File: config.mk
export PLATFORM = asap7
export DESIGN_NAME = uart_rx
export DESIGN_NICKNAME = d
export VERILOG_FILES = /design/src/rtl/ceres_param.sv /design/src/rtl/wbit_fifo.sv /design/src/rtl/uart_rx.sv
export SDC_FILE = /design/constraint.sdc
export NUM_CORES = 1
export LEC_CHECK = 0
export BUFFER_PORTS_ARGS = -buffer_cell BUFx2_ASAP7_75t_R
export CELL_PAD_IN_SITES_DETAIL_PLACEMENT = 2
export CELL_PAD_IN_SITES_GLOBAL_PLACEMENT = 2
export CORE_ASPECT_RATIO = 0.9
export CORE_MARGIN = 0.75
export CORE_UTILIZATION = 45
export CORNER = WC
export CTS_CLUSTER_SIZE = 20
export DETAILED_ROUTE_END_ITERATION = 10
export GPL_TIMING_DRIVEN = 0
export MAX_ROUTING_LAYER = M5
export PLACE_DENSITY_LB_ADDON = 0.1
export SETUP_SLACK_MARGIN = 40.0
export SKIP_LAST_GASP = 1
export SLEW_MARGIN = 20
export SYNTH_ARGS = -nofsm -noshare
export SYNTH_HDL_FRONTEND = slang
export SYNTH_SLANG_ARGS = --single-unit
File: constraint.sdc
# times in ps, capacitances in fF
create_clock -name clk_i -period 1940 [get_ports clk_i]
set_input_delay 388 -clock clk_i [delete_from_list [all_inputs] [get_ports clk_i]]
set_output_delay 388 -clock clk_i [all_outputs]
set_load 2 [all_outputs]
File: src/rtl/ceres_param.sv
// Shared constants and types for the Ceres UART receive path.
package ceres_param;

    localparam int unsigned UART_DATA_WIDTH    = 8;
    localparam int unsigned UART_RX_FIFO_DEPTH = 4;

    typedef enum logic [1:0] {
        IDLE,
        START,
        DATA,
        STOP
    } uart_rx_state_e;

endpackage

File: src/rtl/wbit_fifo.sv
// Synchronous first-word fall-through FIFO with asynchronous active-high reset.
module wbit_fifo #(
    parameter int unsigned WIDTH = 8,
    parameter int unsigned DEPTH = 4
) (
    input  logic             clk_i,
    input  logic             rst_i,
    input  logic             wr_en_i,
    input  logic [WIDTH-1:0] wdata_i,
    input  logic             rd_en_i,
    output logic [WIDTH-1:0] rdata_o,
    output logic             full_o,
    output logic             empty_o
);

    localparam int unsigned PW = (DEPTH > 1) ? $clog2(DEPTH) : 1;
    localparam int unsigned CW = $clog2(DEPTH + 1);

    logic [WIDTH-1:0] mem [DEPTH];
    logic [PW-1:0]    wr_ptr;
    logic [PW-1:0]    rd_ptr;
    logic [CW-1:0]    count;
    logic             do_wr;
    logic             do_rd;

    assign full_o  = (count == CW'(DEPTH));
    assign empty_o = (count == '0);
    assign do_wr   = wr_en_i && !full_o;
    assign do_rd   = rd_en_i && !empty_o;
    // Head is forced to zero while empty so the output has a defined reset value.
    assign rdata_o = empty_o ? '0 : mem[rd_ptr];

    always_ff @(posedge clk_i or posedge rst_i) begin
        if (rst_i) begin
            wr_ptr <= '0;
            rd_ptr <= '0;
            count  <= '0;
        end else begin
            if (do_wr) begin
                wr_ptr <= (wr_ptr == PW'(DEPTH - 1)) ? '0 : wr_ptr + 1'b1;
            end
            if (do_rd) begin
                rd_ptr <= (rd_ptr == PW'(DEPTH - 1)) ? '0 : rd_ptr + 1'b1;
            end
            case ({do_wr, do_rd})
                2'b10:   count <= count + 1'b1;
                2'b01:   count <= count - 1'b1;
                default: count <= count;
            endcase
        end
    end

    always_ff @(posedge clk_i) begin
        if (do_wr) begin
            mem[wr_ptr] <= wdata_i;
        end
    end

endmodule

File: src/rtl/uart_rx.sv
// 8N1 UART receiver: synchronizer, mid-bit sampling FSM, sticky error flags, receive FIFO.
module uart_rx
    import ceres_param::*;
#(
    parameter int unsigned DATA_WIDTH = UART_DATA_WIDTH,
    parameter int unsigned FIFO_DEPTH = UART_RX_FIFO_DEPTH
) (
    input  logic                  clk_i,
    input  logic                  rst_ni,
    input  logic [15:0]           baud_div_i,
    input  logic                  rx_en_i,
    input  logic                  rx_bit_i,
    input  logic                  rx_re_i,
    input  logic                  err_clr_i,
    output logic [DATA_WIDTH-1:0] dout_o,
    output logic                  full_o,
    output logic                  empty_o,
    output logic                  frame_err_o,
    output logic                  overrun_o
);

    uart_rx_state_e        state_q, state_d;
    logic [15:0]           cnt_q, cnt_d;
    logic [2:0]            idx_q, idx_d;
    logic [DATA_WIDTH-1:0] shreg_q, shreg_d;
    logic                  sync_q, rxs, rxs_q;
    logic                  push, fe_set, ov_set;
    logic [15:0]           baud_m1, half_m1;
    logic                  fall;

    assign baud_m1 = baud_div_i - 16'd1;
    assign half_m1 = (baud_div_i >> 1) - 16'd1;
    assign fall    = rxs_q && !rxs;

    always_ff @(posedge clk_i or negedge rst_ni) begin
        if (!rst_ni) begin
            sync_q <= 1'b1;
            rxs    <= 1'b1;
            rxs_q  <= 1'b1;
        end else begin
            sync_q <= rx_bit_i;
            rxs    <= sync_q;
            rxs_q  <= rxs;
        end
    end

    always_ff @(posedge clk_i or negedge rst_ni) begin
        if (!rst_ni) begin
            state_q <= IDLE;
            cnt_q   <= '0;
            idx_q   <= '0;
            shreg_q <= '0;
        end else begin
            state_q <= state_d;
            cnt_q   <= cnt_d;
            idx_q   <= idx_d;
            shreg_q <= shreg_d;
        end
    end

    always_comb begin
        state_d = state_q;
        cnt_d   = cnt_q + 16'd1;
        idx_d   = idx_q;
        shreg_d = shreg_q;
        push    = 1'b0;
        fe_set  = 1'b0;
        ov_set  = 1'b0;
        if (!rx_en_i) begin
            state_d = IDLE;
            cnt_d   = '0;
            idx_d   = '0;
        end else begin
            case (state_q)
                IDLE: begin
                    cnt_d = '0;
                    idx_d = '0;
                    if (fall && baud_div_i >= 16'd2) begin
                        state_d = START;
                    end
                end
                START: begin
                    if (cnt_q == half_m1) begin
                        cnt_d   = '0;
                        state_d = rxs ? IDLE : DATA;
                    end
                end
                DATA: begin
                    if (cnt_q == baud_m1) begin
                        cnt_d   = '0;
                        shreg_d = {rxs, shreg_q[DATA_WIDTH-1:1]};
                        idx_d   = idx_q + 3'd1;
                        if (idx_q == 3'(DATA_WIDTH - 1)) begin
                            state_d = STOP;
                        end
                    end
                end
                STOP: begin
                    if (cnt_q == baud_m1) begin
                        cnt_d   = '0;
                        state_d = IDLE;
                        if (!rxs) begin
                            fe_set = 1'b1;
                        end else if (full_o) begin
                            ov_set = 1'b1;
                        end else begin
                            push = 1'b1;
                        end
                    end
                end
                default: state_d = IDLE;
            endcase
        end
    end

    // A set event in the same cycle as err_clr_i takes priority.
    always_ff @(posedge clk_i or negedge rst_ni) begin
        if (!rst_ni) begin
            frame_err_o <= 1'b0;
            overrun_o   <= 1'b0;
        end else begin
            if (fe_set) begin
                frame_err_o <= 1'b1;
            end else if (err_clr_i) begin
                frame_err_o <= 1'b0;
            end
            if (ov_set) begin
                overrun_o <= 1'b1;
            end else if (err_clr_i) begin
                overrun_o <= 1'b0;
            end
        end
    end

    wbit_fifo #(
        .WIDTH (DATA_WIDTH),
        .DEPTH (FIFO_DEPTH)
    ) u_fifo (
        .clk_i   (clk_i),
        .rst_i   (!rst_ni),
        .wr_en_i (push),
        .wdata_i (shreg_q),
        .rd_en_i (rx_re_i),
        .rdata_o (dout_o),
        .full_o  (full_o),
        .empty_o (empty_o)
    );

endmodule

# Word-level counts from Yosys, hierarchy flattened
# Memories as Yosys holds them, arrays and structs flattened.
# Cells that the tools add are included.
[totals]
regBits = 41
n_memories = 1
mem_bits_rw = 32
output_inout_bits = 12
[op_classes]
addsub = 8
muxes = 38
eq_ne = 17
reduce_logical = 16
n_lt_le_gt_ge = 1
[memory_table]
columns = ["name", "depth", "word_bits", "rd", "rd_clocked_by_memory_dff", "write_ports", "line", "source"]
rows = [
  ["u_fifo.mem", 4, 8, 1, 0, 1, "wbit_fifo.sv:19", "logic [WIDTH-1:0] mem [DEPTH];"],
]
[ops]
columns = ["op", "count"]
rows = [
  ["2-to-1 mux 16 bit", 3],
  ["case mux 16 bit (3 select lines)", 1],
  ["== test 16 bit", 2],
  ["2-to-1 mux 1 bit", 19],
  ["2-to-1 mux 2 bit", 9],
  ["adder 16 x 1 -> 16 bit (second input constant)", 1],
  ["greater-or-equal comparator 16 x 2 -> 1 bit (second input constant)", 1],
  ["subtractor 15 x 1 -> 16 bit (second input constant)", 1],
  ["subtractor 16 x 1 -> 16 bit (second input constant)", 1],
  ["!= test 3 bit (second input constant)", 5],
  ["case mux 3 bit (2 select lines)", 2],
  ["== test 2 bit (second input constant)", 5],
  ["2-to-1 mux 8 bit", 1],
  ["case mux 2 bit (4 select lines)", 1],
  ["adder 3 x 1 -> 3 bit (second input constant)", 2],
  ["== test 3 bit (second input constant)", 2],
  ["2-to-1 mux 3 bit", 2],
  ["nonzero test 2 bit", 3],
  ["AND reduction 5 bit", 1],
  ["adder 2 x 1 -> 2 bit (second input constant)", 2],
  ["== test 2 x 1 -> 1 bit (second input constant)", 2],
  ["logical AND 1 bit", 4],
  ["zero test 1 bit", 3],
  ["zero test 3 bit", 1],
  ["6 further kinds", 6],
]

# Logic depth before layout (Yosys ltp)
# Gate-level depths: netlist (run 1).
[depth]
word_depth = 9
depth_mapped = 12
ltp_nobuf = 8

# By module
# A second synthesis (run 1) with hierarchy kept.
[hier_totals]
cells_unflattened = 531
area_unflattened_um2 = 70.363
[by_module_without_submodules]
columns = ["mod", "n_inst", "cells_per_inst", "area_per_inst_um2"]
rows = [
  ["uart_rx", 1, 316, 42.005],
  ["wbit_fifo", 1, 215, 28.358],
]

# Worst setup path before layout (run 1)
# No wires, ideal clock.
[synth_path]
path_kind = "input to register"
startpoint = "input baud_div_i[0]"
endpoint = "register idx_q[2]"
setup_ps = 38.7
t_required_ps = 1901.3
arrival_ps = 900.3
n_path_buf = 2
setup_slack_ps = 1001.1
path_stages = 10
cell_sequence = "BUFx2 OR3x1 OR3x1 XOR2x2 XOR2x2 OR5x1 OR5x1 BUFx6f OR3x1 AOI22x1"
[synth_via]
elab_chain_cells = 4
[synth_rtl]
columns = ["item", "line", "source"]
rows = [
  ["start: declaration", "uart_rx.sv:10", "input logic [15:0] baud_div_i,"],
  ["subtractor 16 x 1 -> 16 bit", "uart_rx.sv:31", "assign baud_m1 = baud_div_i - 16'd1;"],
  ["== test 16 bit", "uart_rx.sv:89", "if (cnt_q == baud_m1) begin"],
  ["!= test 3 bit (no line)", "-", ""],
  ["AND reduction 2 bit (no line)", "-", ""],
  ["end signal: assignment", "uart_rx.sv:56", "idx_q <= idx_d;"],
  ["end: declaration", "uart_rx.sv:24", "logic [2:0] idx_q, idx_d;"],
]
# No other way between the ends.
# A chain may end at the register's enable or synchronous reset.

# Worst setup path in the final report (run 1)
[layout_path]
startpoint = "input baud_div_i[3]"
endpoint = "register cnt_q[11]"
[layout_via]
elab_chain_cells = 5
[layout_rtl]
columns = ["item", "line", "source"]
rows = [
  ["subtractor 16 x 1 -> 16 bit or subtractor 15 x 1 -> 16 bit (tied branches)", "uart_rx.sv:31, uart_rx.sv:32", ""],
  ["== test 16 bit, on equally long branches", "uart_rx.sv:89, uart_rx.sv:99, uart_rx.sv:83", ""],
  ["2-to-1 mux 16 bit, on equally long branches", "uart_rx.sv:89, uart_rx.sv:99, uart_rx.sv:83", ""],
  ["case mux 16 bit (3 select lines) (*)", "uart_rx.sv:74", "case (state_q)"],
  ["2-to-1 mux 16 bit (*)", "uart_rx.sv:69", "if (!rx_en_i) begin"],
  ["via cnt_d[11]", "uart_rx.sv:23", "logic [15:0] cnt_q, cnt_d;"],
  ["end signal: assignment", "uart_rx.sv:55", "cnt_q <= cnt_d;"],
  ["end: declaration", "uart_rx.sv:23", ""],
]
# The timed path passes the listed nets; every way through them passes the cells marked *.

==> qor.yml, run 1 <==
synthAdderAreaFrac_pct: 0
synth-compound-area-share_pct: 17.9
setup_viol: 0
startpoint_type: "primary input"
holdBufCountCts: 0
min_period_ps: 912
htreeDepth: 3
slew_violations: 0
cts_buffers: 9
critPathCaptureType: "flop"
die_w_um: 14.5
status: "finished, final reports clean"
post_cts_resized: 0
n_fill_cell: 1032
p_leak_nw: 826
hold_path.class: "reg -> reg"
fin_setup_tns_ps: 0
pre_cts_ws_ps: 925
antennaDiodeCount: 0
final.setup.worst_slack_ps: 1028
critPathArrivalTime_ps: 975
max-clock-path-buffers: 2
boundaryPins: 34
ys_warn_count: 1
grt_pass1_vias: 4870
route.detailed.drc: 0
grt-ovfl-total: 0
syn_to_final_growth_pct: 11.9
synth_simple_gate_area_share_pct: 26.9
initial_core_util_pct: 45.6
nets: 608
yosysSeqAreaShare_pct: 36.1
dp_hpwl_um: 1120
num_vias: 4753
core_um2: 151
cts_root_buf: "BUFx4"
gp_congestion: 0.577
wl_per_cell_um: 2.17
power.density_nw_per_um2: 1180
synth.distinct_cells: 38
drive_gt1_share_pct: 35.2
grt_pass1_wl_um: 2430
clock_latency_ps: 93
postCtsSetupRepairBufs: 0
wirelength_um: 1470
drv_cap: 0
whs_ps: 68.4
detail-route-antenna-nets: 0
dp_cells: 661
worst_pin_slew_ps: 204
synth-seq-cells: 73
fin_worst_skew_ps: 6.56
clkTransAtPathRegs_ps: 37
drt_pass1_iterations: 4
slew_headroom_pct: 36.3
syn_inst: 506
grt_max_degree: 42
die_y_um: 13.2
drt_first_iter_violations: 136
route.m3.wl_um: 791
die-area_um2: 193
rsz0062_at_grt: "no"
crit_type: "in -> reg"
ir_drop_v: 0.000474
syn_avg_cell_area_um2: 0.136
wl_m2_um: 595
hold_viol: 0
grt_util_all_layers_pct: 12.8
worstPathRequired_ps: 2003
cts.sinks: 73
finalNonFillerCells: 677
syn_area_um2: 68.9
synth_comb_area_leader: "simple AND/OR/NAND/NOR gates"
timing.fmax_mhz: 1100
cts_tree: "built"
finalCritPeriodShare_pct: 47.0
fp-row-count: 43
via_per_inst: 7.02
port_buffers: 29
utilization_pct: 51.0
synthXorXnorAreaFrac_pct: 12.3
wl_m4_um: 53
crit_fanout: 10
[per-layer routing]
metal	share of wire [%]	GRT usage [%]	vias to the layer above
M4	3.6	2.17	28
M2	40	21.6	2752
M1	-	-	1860
M7	0	-	-
M6	0	-	0
M3	54	21.5	113
M5	2.0	2.36	0
[where the power goes]
group          internal, W  switching [W]  total [W]
Clock            0.0000124      0.0000127  0.0000251
Sequential       0.0000305     0.00000126  0.0000320
Combinational    0.0000174      0.0000163  0.0000342
Total            0.0000602      0.0000302  0.0000913
[sequential cells by signal (all words and copies together), names as in the netlist]
| register | flops |
|---|---|
| u_fifo.wr_ptr | 2 |
| u_fifo.count | 3 |
| rxs | 1 |
| rxs_q | 1 |
| sync_q | 1 |
| frame_err_o | 1 |
| idx_q | 3 |
| u_fifo.mem | 32 |
| u_fifo.rd_ptr | 2 |
| cnt_q | 16 |
| state_q | 2 |
| shreg_q | 8 |
| overrun_o | 1 |
[final timing paths]
| path | slack (ps) | endpoint | startpoint | cells past startpoint |
|---|---|---|---|---|
| min reg2reg | 68 | rxs$_DFF_PN1_ | sync_q$_DFF_PN1_ | 1 |
| min in group asynchronous | 322 | cnt_q[15]$_DFF_PN0_ | rst_ni | 1 |
| max reg2reg | 1264 | cnt_q[15]$_DFF_PN0_ | cnt_q[0]$_DFF_PN0_ | 9 |
| max | 1028 | cnt_q[11]$_DFF_PN0_ | baud_div_i[3] | 11 |
| max in group asynchronous | 1522 | rxs$_DFF_PN1_ | rst_ni | 1 |
| min | 68 | rxs$_DFF_PN1_ | sync_q$_DFF_PN1_ | 1 |
[critical path, cell delays in order]
cell	delay [ps]
BUFx2	33
OR4x1	60
BUFx3	41
OR3x1	53
XOR2x2	58
XNOR2x2	54
AND5x1	47
AND2x2	46
OAI22x1	65
BUFx2	76
AND3x1	48
[stage by stage]
step | total power, W | area (um^2)
6_report | 0.0000913 | 77.1
5_1_grt | 0.0000949 | 77.1
4_1_cts | 0.0000921 | 77.1
3_5_place_dp | 0.0000675 | 75.3
3_3_place_gp | 0.0000669 | 75.3
2_1_floorplan | 0.0000592 | 70.6
[cell type report]
| cell class | instances | area, um^2 | area share, % |
|---|---|---|---|
| buffer | 33 | 2.77 | 3.59 |
| clock buffer | 12 | 1.55 | 2.00 |
| clock inverter | 4 | 0.292 | 0.378 |
| inverter | 42 | 1.84 | 2.38 |
| multi-input combinational | 357 | 39.4 | 51.0 |
| sequential | 73 | 24.9 | 32.3 |
| tap | 86 | 2.51 | 3.25 |
| tie | 41 | 1.79 | 2.33 |
| timing repair buffer | 29 | 2.13 | 2.76 |
[cells in the mapped netlist, drive strengths merged]
master	number	area share (%)
OA31	1	0.32
AO22	2	0.38
XOR2	18	4.2
DFFHQN	32	14
AND5	4	0.68
BUF	33	4.0
OR3	28	3.6
OAI21	7	1.2
AOI211	3	0.76
OR4	13	2.0
OR5	7	1.2
AND4	10	1.5
AND2	29	3.7
AO21	9	1.1
TIEHI	1	0.063
DFFASRHQN	41	23
AND3	42	5.3
INV	42	2.7
OR2	10	1.3
NAND3	1	0.23
OA211	19	3.2
NOR2	10	1.3
AO32	2	0.34
XNOR2	35	8.1
AOI22	1	0.21
AO211	1	0.34
NOR3	3	0.70
AOI21	42	7.1
OA21	12	1.8
AO221	2	0.42
NAND2	43	5.5
AOI221	1	0.30
OAI22	2	0.42
[cell usage in the layout, fill, tap and decap left out, types with 12 or more instances in the layout]
cell,netlist,routed
INVx1,42,42
DFFHQNx1,32,32
OA21x2,12,12
BUFx2,22,51
AND2x2,29,29
OA211x2,19,19
OR3x1,28,28
XOR2x2,18,18
NAND2x1,43,43
AOI21x1,42,42
AND3x1,42,42
TIEHIx1,1,41
DFFASRHQNx1,41,41
XNOR2x2,35,35
[logic make-up after synthesis]
logic type | Yosys count
other cells | 1
xor+xnor | 53
buf+inv | 75
flops | 73
compound gates | 104
simple gates | 200
No activity file was read; power rests on OpenSTA's default activity.
==> inputs of run 2 (changes only) <==
CORE_UTILIZATION = 42   (was 45)
clock period = 890 ps   (was 1940 ps; I/O delays follow)
==> run 2 against run 1 <==
Critical path depth stayed put. Worst setup slack worse by 850 ps. Combinational power rose by 110%. Largest power group unchanged. Clock skew up 0.83 ps. Critical path type unchanged.
==> qor.yml, run 2 (synthesis gave the netlist of run 1 again) <==
status: "finished, final reports clean"
antennaDiodeCount: 0  # unchanged
p_leak_nw: 845  # +2.2%
finalNonFillerCells: 679  # +0.30%
detail-route-antenna-nets: 0  # unchanged
die_y_um: 13.7  # +3.1%
fin_setup_tns_ps: 0  # unchanged
port_buffers: 29  # unchanged
grt_pass1_vias: 4697  # -3.6%
finalCritPeriodShare_pct: 79.6
holdPathStages: 1  # unchanged
dp_cells: 663  # +0.30%
syn_to_final_growth_pct: 13.1
clock_latency_ps: 94  # about the same
intPower_w: 0.000148  # +150%
htreeDepth: 3  # unchanged
ir_drop_v: 0.00103  # +120%
clkPwrFrac_pct: 33.9  # +6.4 points
initial_core_util_pct: 43.1  # -2.5 points
num_vias: 4636  # -2.5%
critPathArrivalTime_ps: 773  # -202 ps
critPathCaptureType: "flop"
grt-ovfl-total: 0  # unchanged
route.detailed.drc: 0  # unchanged
grt_max_degree: 42  # unchanged
power.density_nw_per_um2: 2760  # +130%
final_cell_mix: "50 x BUFx2, 43 x NAND2x1, 42 x INVx1, 42 x AOI21x1, 42 x AND3x1"
p_seq_share_pct: 32.2  # -2.8 points
largest_reg_flops: 32  # unchanged
route.m3.wl_um: 740  # -6.4%
core_um2: 160  # +5.7%
grt_util_all_layers_pct: 11.7  # -1.2 points
rr_startpoint: "cnt_q[0]$_DFF_PN0_"
holdPathEnd: "rxs$_DFF_PN1_"
grt_pass1_wl_um: 2310  # -5.0%
r2r_cells: 9  # unchanged
hold_path.class: "reg -> reg"
cts_root_buf: "BUFx4"
switching_share_pct: 30.8  # -2.2 points
wl_m4_um: 52  # -1.9%
hp-start: "sync_q$_DFF_PN1_"
crit_fanout: 10  # unchanged
comb_power_share_pct: 33.9  # -3.6 points
drt_first_iter_violations: 91  # -33%
gp_congestion: 0.587  # +1.7%
rrSetupSlack_ps: 205  # -1059 ps
fin_worst_skew_ps: 7.39  # +0.831 ps
die_w_um: 15  # +3.1%
wl_per_cell_um: 2.09  # -3.6%
crit_type: "in -> reg"
die-area_um2: 205  # +6.4%
hold_viol: 0  # unchanged
rsz0062_at_grt: "no"
max-clock-path-buffers: 2  # unchanged
drv_cap: 0  # unchanged
worst_pin_slew_ps: 203  # -0.741 ps
final_common_cell: "BUFx2"
worstPathRequired_ps: 955  # -1048 ps
largest_register: "u_fifo.mem"
p_switching_w: 0.0000662  # +120%
startpoint_type: "primary input"
cts_buffers: 9  # unchanged
cts.sinks: 73  # unchanged
wl_m2_um: 604  # +1.5%
holdBufCountCts: 0  # unchanged
cts_tree: "built"
clkTransAtPathRegs_ps: 38  # about the same
slew_violations: 0  # unchanged
postCtsSetupRepairBufs: 0  # unchanged
setup_viol: 0  # unchanged
post_cts_resized: 0  # unchanged
min_period_ps: 708
drt_pass1_iterations: 4  # unchanged
wirelength_um: 1420  # -3.3%
boundaryPins: 34  # unchanged
nets: 608  # unchanged
via_per_inst: 6.83  # -2.7%
dp_hpwl_um: 1100  # -1.7%
fp-row-count: 44  # +2.3%
utilization_pct: 48.8  # -2.3 points
slew_headroom_pct: 36.5  # +0.23 points
timing.fmax_mhz: 1410
drive_gt1_share_pct: 35.2  # unchanged
reg_top3: "u_fifo.mem: 32 flops, cnt_q: 16 flops, shreg_q: 8 flops"
reg2reg_to: "cnt_q[15]$_DFF_PN0_"
==> run 2: changes by cell type in the layout (fill, tap and decap cells not counted) <==
cell	before	now
BUFx2	51	50
INVx5	0	1
BUFx24	1	3
INVx3	4	2
==> run 2: power groups by stage <==
stage | clock network [W] | registers, W | logic [W]
floorplan | 0 | 0.0000709 | 0.0000572
global placement | 0 | 0.0000716 | 0.0000728
detailed placement | 0 | 0.0000717 | 0.0000737
CTS | 0.0000736 | 0.0000694 | 0.0000738
global route | 0.0000762 | 0.0000696 | 0.0000769
finish | 0.0000728 | 0.0000693 | 0.0000729
==> run 2: per-stage QoR <==
step	power [W]	cell area (um^2)	setup slack, ps	hold WS, ps
2_1_floorplan	0.000128	70.6	161	67.2
3_3_place_gp	0.000144	75.3	85.0	67.4
3_5_place_dp	0.000145	75.3	85.3	68.5
4_1_cts	0.000217	77.9	188	67.9
5_1_grt	0.000223	77.9	177	68.6
6_report	0.000215	77.9	182	67.4
==> run 2: layout make-up <==
type	instances	area (um^2)
Clock inverter	3	0.248
Inverter	42	1.84
Buffer	33	2.77
Tap cell	88	2.57
Clock buffer	13	2.35
Tie cell	41	1.79
Timing Repair Buffer	29	2.13
Fill cell	1042	81.8
Multi-Input combinational cell	357	39.4
Sequential cell	73	24.9
==> run 2: worst max-delay path by stage <==
stage	from	depth (start not counted)	slack [ps]	endpoint
3_5_place_dp	baud_div_i[3]	11	85	cnt_q[13]$_DFF_PN0_
3_3_place_gp	baud_div_i[3]	11	85	cnt_q[12]$_DFF_PN0_
4_1_cts	baud_div_i[3]	11	188	cnt_q[14]$_DFF_PN0_
6_report	baud_div_i[3]	11	182	cnt_q[10]$_DFF_PN0_
5_1_grt	baud_div_i[3]	11	177	cnt_q[10]$_DFF_PN0_
2_1_floorplan	baud_div_i[0]	10	161	idx_q[2]$_DFFE_PN0P_
==> run 2: layer usage <==
layer	global-route usage [%]	vias up	share of wire, %
M2	19.3	2631	43
M5	1.99	0	1.5
M7	-	-	0
M4	2.18	26	3.7
M1	-	1860	-
M3	19.8	119	52
M6	-	0	0
==> run 2: critical path: stages <==
cell and delay [ps]:
BUFx2 34, OR4x1 61, BUFx3 40, OR3x1 53, XOR2x2 59, XNOR2x2 54
AND5x1 48, AND2x2 47, OAI22x1 63, BUFx2 77, AND3x1 50
==> inputs of run 3 (changes only) <==
CORE_UTILIZATION = 37   (was 42)
clock period = 590 ps   (was 890 ps; I/O delays follow)
==> run 3 against run 2 <==
Count of clock-buffer cells in the layout fell by 1. Global-route usage fell by 0.98 points. First-iteration DRC count decreased by 6.6%. Clock skew up 0.49 ps. Register-to-register slack lost 220 ps. Worst hold slack got worse by 49 ps. Clock power up 20%. The run now ends with negative setup slack unresolved.
==> qor.yml, run 3 (synthesis gave the netlist of run 1 again) <==
status: "finished with violations"
violations: "negative setup slack"
hold_path.class: "in -> reg"
grt-ovfl-total: 0  # unchanged
finalCritPeriodShare_pct: 103
grt_max_degree: 42  # unchanged
crit_chain: "BUFx2, OR4x1, BUFx3, BUFx4f, OR3x1, XNOR2x2, OR5x1, OR5x1, BUFx6f, OR3x1, AOI22x1"
htreeDepth: 3  # unchanged
syn_to_final_growth_pct: 20.5
drv_cap: 0  # unchanged
dpl_cell_area_um2: 76.6  # +1.7%
m4_usage_pct: 1.38  # -0.80 points
globalRoutem3Util_pct: 18.1  # -1.7 points
clock_latency_ps: 95  # about the same
crit_fanout: 10  # unchanged
hold_viol: 0  # unchanged
drive_gt1_share_pct: 39.8  # +4.6 points
initial_core_util_pct: 37.8  # -5.3 points
worst_pin_slew_ps: 210  # +7.00 ps
p_leak_nw: 1010  # +19%
slew_violations: 0  # unchanged
startpoint_type: "primary input"
clkTransAtPathRegs_ps: 39  # about the same
final.setup.worst_slack_ps: -17.5  # -199 ps
rsz0062_at_grt: "yes"
power.density_nw_per_um2: 3740  # +36%
wirelength_um: 1510  # +6.5%
die_w_um: 15.9  # +5.9%
fin_worst_skew_ps: 7.88  # +0.488 ps
final_common_cell: "BUFx2"
fin_area_um2: 83.0  # +6.5%
rrSetupSlack_ps: -14  # -220 ps
r2r_cells: 10  # +1
path_depth: 11  # unchanged
timing.fmax_mhz: 1650
route.detailed.drc: 0  # unchanged
via_per_inst: 6.76  # -0.96%
cts_buffers: 9  # unchanged
core_um2: 182  # +14%
antennaDiodeCount: 0  # unchanged
grt_pass1_vias: 4859  # +3.4%
worstPathRequired_ps: 652  # -304 ps
setup_viol: 29  # +29
nets: 637  # +4.8%
crit_slowest_cell: "OR5x1"
max-clock-path-buffers: 2  # unchanged
gp_congestion: 0.586  # -0.10%
top_usage_layer: "M3"
slew_headroom_pct: 34.4  # -2.2 points
largest_reg_flops: 32  # unchanged
rr_startpoint: "cnt_q[3]$_DFF_PN0_"
critPathCaptureType: "flop"
worstPathBufferInverterCount: 4  # +1
crit_type: "in -> reg"
pre_cts_ws_ps: -134  # -219 ps
detail-route-antenna-nets: 0  # unchanged
drt_pass1_iterations: 4  # unchanged
reg2reg_to: "idx_q[2]$_DFFE_PN0P_"
ir_drop_v: 0.00137  # +33%
cp_slowest_stage_delay_ps: 84  # +6 ps
n_fill_cell: 1154  # +11%
min_period_ps: 607
cts_tree: "built"
die-area_um2: 229  # +12%
grt_util_all_layers_pct: 10.7  # -0.98 points
critPathArrivalTime_ps: 669  # -104 ps
drt_first_iter_violations: 85  # -6.6%
boundaryPins: 34  # unchanged
dp_hpwl_um: 1120  # +1.8%
cts_root_buf: "BUFx4"
die_y_um: 14.4  # +5.8%
hp-start: "rx_bit_i"
fp-row-count: 47  # +6.8%
final_cell_mix: "53 x BUFx2, 42 x AOI21x1, 41 x INVx1, 41 x DFFASRHQNx1, 41 x TIEHIx1"
holdPathStages: 1  # unchanged
port_buffers: 29  # unchanged
holdPathEnd: "sync_q$_DFF_PN1_"
whs_ps: 18.9  # -48.5 ps
cts.sinks: 73  # unchanged
cp_top_family: "simple AND/OR/NAND/NOR gates"
num_vias: 4828  # +4.1%
largest_register: "u_fifo.mem"
grt_pass1_wl_um: 2390  # +3.6%
reg_top3: "u_fifo.mem: 32 flops, cnt_q: 16 flops, shreg_q: 8 flops"
wl_per_cell_um: 2.12  # +1.3%
grt_use_m2_pct: 17.9  # -1.4 points
run 3: what timing repair did:
item | in CTS | in global routing
hold endpoints to repair | 0 | 0
gates resized for setup | 39 | 17
cloned | 2 | 0
setup buffers | 22 | 5
hold buffers | 0 | 0
pin swaps | 23 | 9
setup endpoints to repair | 75 | 76
run 3: report_power, final:
part	leakage (nW)	internal [W]	total (W)	switching, W
Combinational	776	0.0000638	0.000120	0.0000554
Sequential	199	0.000100	0.000104	0.00000315
Clock	33.9	0.0000430	0.0000871	0.0000440
Total	1010	0.000207	0.000311	0.000103
run 3: per-stage QoR:
stage | total power, W | utilization (%) | instances | setup TNS [ps]
after detailed placement | 0.000220 | 42.0 | 669 | -6607
after CTS | 0.000310 | 44.9 | 709 | -445
after floorplan | 0.000194 | - | 546 | -1449
after global routing | 0.000322 | 45.5 | 714 | -660
after global placement | 0.000219 | 42.0 | 669 | -6404
final | 0.000311 | 45.5 | 714 | -126
run 3: layout make-up:
type / count / area, um^2 / share of cell area [%]
clock inverter: 4 / 0.321 / 0.386
tap: 94 / 2.74 / 3.30
timing repair buffer: 58 / 5.12 / 6.17
tie: 41 / 1.79 / 2.16
sequential: 73 / 24.9 / 30.0
multi-input combinational: 357 / 40.7 / 49.0
buffer: 33 / 4.01 / 4.83
inverter: 42 / 1.85 / 2.23
clock buffer: 12 / 1.60 / 1.93
run 3: layer usage:
metal / share of wire, % / wire [um]
M3: 53 / 807
M2: 41 / 623
M5: 1.9 / 28
M6: 0 / 0
M4: 3.5 / 53
M7: 0 / 0
run 3: worst max-delay path by stage:
stage	start	to	slack, ps
floorplan	baud_div_i[8]	idx_q[2]$_DFFE_PN0P_	-66
global placement	baud_div_i[3]	idx_q[2]$_DFFE_PN0P_	-129
detailed placement	baud_div_i[3]	idx_q[2]$_DFFE_PN0P_	-134
CTS	cnt_q[3]$_DFF_PN0_	idx_q[2]$_DFFE_PN0P_	-26
global route	cnt_q[3]$_DFF_PN0_	u_fifo.count[1]$_DFFE_PN0P_	-33
finish	baud_div_i[3]	idx_q[2]$_DFFE_PN0P_	-17
